[src/rtl/loopback_seq.sv]
// loopback_seq: line-copy sequencer in front of the DMA memory controller's word port.
// Each line is read word-by-word from src into a local line buffer, then written back
// word-by-word to dst.
//
// Ports
//   clk, rst         clock; asynchronous active-high reset
//   start            1-cycle pulse that begins a copy (ignored while busy)
//   src_base         first source line address (sampled on accepted start)
//   dst_base         first destination line address (sampled on accepted start)
//   num_lines        number of lines to copy (sampled on accepted start)
//   busy             high from accepted start until done
//   done             1-cycle pulse at end of copy
//   err              sticky short-read flag, cleared by the next accepted start
//   lines_done       lines fully written in the current/last copy
//   mc_ready         controller has left startup
//   mc_rd_valid      controller read word valid
//   mc_tx_done       controller last-word / write-complete pulse
//   mc_rd_word       controller read word
//   mc_op            registered op: 00 IDLE, 01 READ, 11 WRITE
//   mc_raw_address   registered line address
//   mc_wr_word       write word, buf[wr_idx] (combinational)
module loopback_seq #(
  parameter int WORD_SIZE     = 32,
  parameter int CL_SIZE_WIDTH = 512,
  parameter int ADDR_BITCOUNT = 64,
  parameter int ADDR_STRIDE   = 1
) (
  input  logic                     clk,
  input  logic                     rst,
  input  logic                     start,
  input  logic [ADDR_BITCOUNT-1:0] src_base,
  input  logic [ADDR_BITCOUNT-1:0] dst_base,
  input  logic [15:0]              num_lines,
  output logic                     busy,
  output logic                     done,
  output logic                     err,
  output logic [15:0]              lines_done,
  input  logic                     mc_ready,
  input  logic                     mc_rd_valid,
  input  logic                     mc_tx_done,
  input  logic [WORD_SIZE-1:0]     mc_rd_word,
  output logic [1:0]               mc_op,
  output logic [ADDR_BITCOUNT-1:0] mc_raw_address,
  output logic [WORD_SIZE-1:0]     mc_wr_word
);

  localparam int FILL_COUNT = CL_SIZE_WIDTH / WORD_SIZE;
  localparam int IDX_W      = (FILL_COUNT > 1) ? $clog2(FILL_COUNT) : 1;
  localparam logic [IDX_W-1:0] LAST_IDX = IDX_W'(FILL_COUNT - 1);

  localparam logic [1:0] OP_IDLE  = 2'b00;
  localparam logic [1:0] OP_READ  = 2'b01;
  localparam logic [1:0] OP_WRITE = 2'b11;

  typedef enum logic [2:0] {
    S_IDLE, S_INIT, S_RD, S_R2W, S_WR, S_W2R
  } state_t;

  state_t                   state, state_nxt;
  logic [1:0]               op_nxt;
  logic [ADDR_BITCOUNT-1:0] addr_nxt;
  logic [ADDR_BITCOUNT-1:0] src_q, src_nxt, dst_q, dst_nxt;
  logic [15:0]              num_q, num_nxt, lines_nxt;
  logic                     busy_nxt, done_nxt, err_nxt;
  logic [IDX_W-1:0]         rd_idx, rd_idx_nxt, wr_idx, wr_idx_nxt;
  logic                     wr_first, wr_first_nxt;
  logic                     buf_we;
  logic [WORD_SIZE-1:0]     line_buf [FILL_COUNT];
  logic [ADDR_BITCOUNT-1:0] line_offset;

  // Line offset wraps modulo the address width.
  assign line_offset = ADDR_BITCOUNT'(lines_done) * ADDR_BITCOUNT'(ADDR_STRIDE);
  assign mc_wr_word  = line_buf[wr_idx];

  always_ff @(posedge clk or posedge rst) begin
    if (rst) begin
      for (int i = 0; i < FILL_COUNT; i++) line_buf[i] <= '0;
    end else if (buf_we) begin
      line_buf[rd_idx] <= mc_rd_word;
    end
  end

  always_ff @(posedge clk or posedge rst) begin
    if (rst) begin
      state          <= S_IDLE;
      mc_op          <= OP_IDLE;
      mc_raw_address <= '0;
      src_q          <= '0;
      dst_q          <= '0;
      num_q          <= '0;
      lines_done     <= '0;
      busy           <= 1'b0;
      done           <= 1'b0;
      err            <= 1'b0;
      rd_idx         <= '0;
      wr_idx         <= '0;
      wr_first       <= 1'b0;
    end else begin
      state          <= state_nxt;
      mc_op          <= op_nxt;
      mc_raw_address <= addr_nxt;
      src_q          <= src_nxt;
      dst_q          <= dst_nxt;
      num_q          <= num_nxt;
      lines_done     <= lines_nxt;
      busy           <= busy_nxt;
      done           <= done_nxt;
      err            <= err_nxt;
      rd_idx         <= rd_idx_nxt;
      wr_idx         <= wr_idx_nxt;
      wr_first       <= wr_first_nxt;
    end
  end

  always_comb begin
    state_nxt    = state;
    op_nxt       = mc_op;
    addr_nxt     = mc_raw_address;
    src_nxt      = src_q;
    dst_nxt      = dst_q;
    num_nxt      = num_q;
    lines_nxt    = lines_done;
    busy_nxt     = busy;
    done_nxt     = 1'b0;
    err_nxt      = err;
    rd_idx_nxt   = rd_idx;
    wr_idx_nxt   = wr_idx;
    wr_first_nxt = wr_first;
    buf_we       = 1'b0;

    unique case (state)
      S_IDLE: begin
        if (start) begin
          src_nxt   = src_base;
          dst_nxt   = dst_base;
          num_nxt   = num_lines;
          lines_nxt = '0;
          err_nxt   = 1'b0;
          // An empty copy completes without ever touching the controller.
          if (num_lines == 16'd0) begin
            done_nxt = 1'b1;
          end else begin
            busy_nxt  = 1'b1;
            state_nxt = S_INIT;
          end
        end
      end

      S_INIT: begin
        if (mc_ready) begin
          op_nxt    = OP_READ;
          addr_nxt  = src_q + line_offset;
          state_nxt = S_RD;
        end
      end

      S_RD: begin
        // The final word arrives together with mc_tx_done, so capture on either.
        if (mc_rd_valid || mc_tx_done) buf_we = 1'b1;
        if (mc_tx_done) begin
          if (rd_idx != LAST_IDX) err_nxt = 1'b1;
          rd_idx_nxt = '0;
          op_nxt     = OP_IDLE;
          state_nxt  = S_R2W;
        end else if (mc_rd_valid) begin
          rd_idx_nxt = rd_idx + 1'b1;
        end
      end

      // One idle cycle keeps the controller from relaunching the read.
      S_R2W: begin
        op_nxt       = OP_WRITE;
        addr_nxt     = dst_q + line_offset;
        wr_idx_nxt   = '0;
        wr_first_nxt = 1'b1;
        state_nxt    = S_WR;
      end

      // The controller spends the first WR cycle accepting the op, so the index
      // only starts advancing afterwards; fill cycle k then sees buf[k].
      S_WR: begin
        if (mc_tx_done) begin
          op_nxt       = OP_IDLE;
          lines_nxt    = lines_done + 1'b1;
          wr_idx_nxt   = '0;
          wr_first_nxt = 1'b0;
          state_nxt    = S_W2R;
        end else if (wr_first) begin
          wr_first_nxt = 1'b0;
        end else if (wr_idx != LAST_IDX) begin
          wr_idx_nxt = wr_idx + 1'b1;
        end
      end

      S_W2R: begin
        if (lines_done == num_q) begin
          done_nxt  = 1'b1;
          busy_nxt  = 1'b0;
          state_nxt = S_IDLE;
        end else begin
          op_nxt    = OP_READ;
          addr_nxt  = src_q + line_offset;
          state_nxt = S_RD;
        end
      end

      default: state_nxt = S_IDLE;
    endcase
  end

endmodule

[config.mk]
export PLATFORM = ihp-sg13g2
export DESIGN_NAME = loopback_seq
export DESIGN_NICKNAME = d
export VERILOG_FILES = /design/src/rtl/loopback_seq.sv
export SDC_FILE = /design/constraint.sdc
export NUM_CORES = 2
export LEC_CHECK = 0
export ABC_CLOCK_PERIOD_IN_PS = 39300
export BUFFER_PORTS_ARGS = -buffer_cell sg13g2_buf_2
export CELL_PAD_IN_SITES_DETAIL_PLACEMENT = 0
export CELL_PAD_IN_SITES_GLOBAL_PLACEMENT = 1
export CORE_MARGIN = 25
export CORE_UTILIZATION = 40
export DETAILED_ROUTE_END_ITERATION = 8
export GPL_TIMING_DRIVEN = 0
export PLACE_DENSITY = 0.67
export SYNTH_ARGS = -nofsm -noshare
export SYNTH_HDL_FRONTEND = slang
export SYNTH_SLANG_ARGS = --single-unit
[constraint.sdc]
create_clock -name clk -period 39.3 [get_ports clk]
set_input_delay 1.965 -clock clk [delete_from_list [all_inputs] [get_ports clk]]
set_output_delay 1.965 -clock clk [all_outputs]
set_load 0.005 [all_outputs]
; Word-level counts from Yosys, hierarchy flattened
; Cells that the tools add are included.
[totals]
regBits = 753
latch_bits = 0
ram_bits = 0
romBits = 0
in_bits = 182
out_inout_bits = 117
word_cells = 123
memories = 0
[classes]
addsub = 5
mul = 0
div = 0
n_lt_le_gt_ge = 3
eq_ne = 19
shift = 0
n_mux = 44
n_bitwise = 2
n_reduce_logical = 21
[ops]
columns = op, n
row1 = bitwise mux 512 bit, 1
row2 = case mux 64 bit (3 select lines), 1
row3 = adder 64 x 16 -> 64 bit, 2
row4 = binary-select mux 32 bit (select 4 bit), 1
row5 = demux 32 bit (select 4 bit), 1
row6 = 2-to-1 mux 64 bit, 2
row7 = 2-to-1 mux 32 bit, 3
row8 = 2-to-1 mux 16 bit, 2
row9 = case mux 16 bit (2 select lines), 1
row10 = 2-to-1 mux 4 bit, 5
row11 = case mux 3 bit (6 select lines), 1
row12 = adder 16 x 1 -> 16 bit (second input constant), 1
row13 = == test 16 bit, 1
row14 = zero test 16 bit, 1
row15 = inequality test 2 bit (second input constant), 8
row16 = 2-to-1 mux 3 bit, 5
row17 = AND reduction 4 bit, 3
row18 = 2-to-1 mux 1 bit, 11
row19 = >= comparator 5 bit (second input constant), 2
row20 = inverter 4 -> 5 bit, 2
row21 = nonzero test 2 bit, 5
row22 = AND reduction 3 bit, 3
row23 = adder 4 x 1 -> 4 bit (second input constant), 2
row24 = 2-to-1 mux 2 bit, 4
row25 = 18 further kinds, 26

; Longest topological paths before layout
[depth]
ltp_word = 6
ltp_mapped = 19
mapped_depth_nobuf = 11

; Least setup slack after synthesis
; No wires, ideal clock.
[synth_path]
path_type = register to output
start = reg wr_idx[2]
end = out mc_wr_word[10]
arrival_time_ps = 1628
required_time_ps = 37335
path_slack_ps = 35707
path_stages_with_launch = 7
n_path_buf = 5
path_cell_list = dfrbpq_1 buf_1 buf_1 buf_1 buf_1 buf_1 mux4_1
[synth_via]
elab_chain_cells = 4
[synth_lines]
columns = item, line_no
row1 = from (decl), 65  ; logic [IDX_W-1:0] rd_idx, rd_idx_nxt, wr_idx, wr_idx_nxt;
row2 = from (signal assigned), 110  ; wr_idx <= wr_idx_nxt;
row3 = inverter 4 -> 5 bit (not written as such), 73  ; assign mc_wr_word = line_buf[wr_idx];
row4 = binary-select mux 32 bit (select 4 bit), 73
row5 = 2-to-1 mux 32 bit (not written as such) (2 in a row), 73
row6 = to (decl), 44  ; output logic [WORD_SIZE-1:0] mc_wr_word
; Every way passes these cells. The select of a mux whose other input is x is not followed.

; Worst setup path in the final report
[layout_path]
start = reg wr_idx[2]
end = out mc_wr_word[19]
; Same word-level chain as after synthesis.

==> impl_metrics.py <==
metrics = {
    "run_status": {
        "status": "finished, violations left",
        "violations": "max-fanout violations",
    },
    "sta": {
        "fin_hold_ws_ps": 282,
        "fmax_mhz": 168,
        "drv_fanout": 1,
        "fin_skew_ps": 23.8,
        "slew_headroom_pct": 70.8,
        "hold_viol_final": 0,
        "period_share_pct": 15.2,
        "fin_tns_setup_ps": 0,
        "rsz0062_at_grt": "false",
        "setup_viol": 0,
        "worst_pin_slew_ps": 731,
        "post-route-min-period_ps": 5960,
        "slew_viol_final": 0,
    },
    "yosys": {
        "synth_area_sq_mm": 0.0663,
        "synth_cells": 2919,
        "yosysUniqueCellTypes": 39,
        "synth_nets": 3101,
        "ys_ff_latch": 753,
        "ys.flop_type": "dfrbpq_1",
        "avgSynthCellArea_sq_um": 22.7,
        "yosysSeqAreaShare_pct": 55.6,
        "yosysWarnings": 1,
    },
    "detailed_routing": {
        "routedWlPerCell_um": 49.3,
        "first_pass_iters": 5,
        "drc": 0,
        "drt.antenna.violating_nets": 0,
        "vias": 26000,
        "drt_wl_total_um": 179000,
        "drt-initial-drc-count": 1658,
        "viasPerCell": 7.16,
    },
    "cts": {
        "clk_latency_ps": 370,
        "tritoncts": "built",
        "cts_root_buffer": "buf_16",
        "ctsResizeCount": 0,
        "postCtsSetupRepairBufs": 0,
        "cts_made_buffers": 112,
        "hold_buffers": 0,
        "htreeDepth": 4,
        "cts_sinks": 753,
        "cts_buffer_depth": 3,
        "clk_pin_slew_ps": 30,
    },
    "floorplan": {
        "dieArea_sq_mm": 0.209,
        "initial_utilization_pct": 40.3,
        "tap_cells": 0,
        "pin_count": 299,
        "fp.dieW_um": 457,
        "die_y_um": 457,
        "fp.coreArea_sq_mm": 0.164,
        "fp-row-count": 107,
    },
    "cells_and_area": {
        "nNetsFinal": 3807,
        "fin_util_pct": 46.4,
        "final_common_cell": "dfrbpq_1",
        "nFillCells": 9083,
        "syn_to_final_growth_pct": 15.0,
        "drive_gt1_share_pct": 11.3,
        "layout_common_cells": "753 x dfrbpq_1, 749 x mux2_1, 629 x buf_1",
        "fin_cells": 3627,
    },
    "pwr": {
        "powerDensity_mw_per_mm2": 36.1,
        "design_power_total_uw": 2750,
        "p_leak_uw": 6.05,
        "vdd_ir_drop_max_mv": 0.718,
    },
    "setup_path": {
        "cp.arrival_ps": 3990,
        "r2r_setup_slack_ps": 34360,
        "r2r_end": "mc_raw_address[46]",
        "r2r_start": "state[2]",
        "path_max_fanout": 8,
        "path_class": "reg2out",
        "crit_path_end_kind": "output pin",
        "worstPathRequired_ps": 37330,
        "start_kind": "flop",
        "r2r_cells": 23,
    },
    "placement": {
        "hpwlAfterDp_um": 141000,
        "gp_congestion": 0.546,
        "port_buffers": 265,
        "dp.cells": 3511,
    },
    "job": {
        "cap_violations": 0,
    },
    "min_path": {
        "whs_path_depth": 2,
        "min_to": "mc_raw_address[56]",
        "min_from": "mc_raw_address[56]",
        "worst_hold_path_type": "reg2reg",
    },
    "grt": {
        "grt_pass1_wl_um": 248000,
        "grt_pass1_vias": 27300,
        "track_usage_pct": 10.8,
        "antenna_found_initial": 5,
        "overflow": 0,
        "grt_max_degree": 17,
    },
}
==> layer usage <==
layer	GRT usage, %	wire length [um]
Metal5	0.0162	186
Metal3	18.0	82300
Metal2	25.4	89000
Metal4	0.602	7460
==> final cells by class <==
class	instances	area [sq um]	share of cell area (%)
Sequential cell	753	36900	48.3
Multi-Input combinational cell	1798	26600	34.8
Clock buffer	114	5170	6.78
Timing Repair Buffer	592	4780	6.26
Buffer	322	2610	3.43
Inverter	46	250	0.328
Clock inverter	1	5.44	0.00713
Antenna cell	1	5.44	0.00713
==> sequential cells by signal, summed over array words and instances, names as in the netlist, 2 cells and up <==
name            cells
src_q              64
rd_idx              4
mc_op               2
num_q              16
dst_q              64
mc_raw_address     64
line_buf          512
state               3
wr_idx              4
lines_done         16
==> worst max-delay path by stage <==
| stage | slack (ps) | end | start |
|---|---|---|---|
| finish | 33340 | mc_wr_word[19] | wr_idx[2] |
| CTS | 33180 | mc_wr_word[19] | wr_idx[2] |
| global route | 33010 | mc_wr_word[19] | wr_idx[2] |
| detailed placement | 33600 | mc_wr_word[19] | wr_idx[2] |
| global placement | 19870 | line_buf[312] | rst |
| floorplan | 24510 | busy | rst |
==> worst max-delay path, cell delays in order (launching register included) <==
cell and delay (ps):
dfrbpq_1 160, buf_1 160, buf_1 320, buf_1 200, buf_1 330, buf_1 230
buf_1 330, buf_1 220, buf_1 390, buf_1 240, buf_1 500, mux4_1 420
buf_2 110
==> where the power goes <==
part | switching [uW] | internal, uW
logic | 312 | 343
clock network | 230 | 421
registers | 85.0 | 1360
total | 627 | 2120
==> cells by family (layout without fill, tap and decap cells) <==
kind of cell | Yosys count | count (layout) | share of synthesized area [%]
other | 0 | 1 | 0
and+or+nand+nor | 544 | 544 | 7.24
xor gates and xnor gates | 92 | 92 | 2.01
buffers and inverters | 368 | 1075 | 4.32
AOI/OAI and AO/OA | 312 | 312 | 4.56
muxes | 850 | 850 | 26.3
DFF | 753 | 753 | 55.6
==> cell usage after synthesis, types with 14 or more instances <==
| master | number | area share [%] |
|---|---|---|
| a21o_1 | 14 | 0.27 |
| a21oi_1 | 59 | 0.81 |
| a221oi_1 | 17 | 0.37 |
| a22oi_1 | 24 | 0.39 |
| and2_1 | 33 | 0.45 |
| and3_1 | 15 | 0.29 |
| buf_1 | 302 | 3.3 |
| dfrbpq_1 | 753 | 56 |
| inv_1 | 46 | 0.38 |
| mux2_1 | 749 | 20 |
| mux4_1 | 100 | 5.7 |
| nand2_1 | 187 | 2.0 |
| nand2b_1 | 21 | 0.29 |
| nand3_1 | 75 | 1.0 |
| nand4_1 | 31 | 0.51 |
| nor2_1 | 62 | 0.68 |
| nor3_1 | 27 | 0.37 |
| o21ai_1 | 196 | 2.7 |
| or2_1 | 30 | 0.41 |
| xnor2_1 | 68 | 1.5 |
| xor2_1 | 24 | 0.53 |
==> through the flow <==
step           cell area [sq um]  setup WS (ps)
6_report                   76300          33340
4_1_cts                    76300          33180
2_1_floorplan              66300          24510
5_1_grt                    76300          33010
3_3_place_gp               68700          19870
3_5_place_dp               71100          33600
Note: power is estimated with default switching activity, not from simulation.
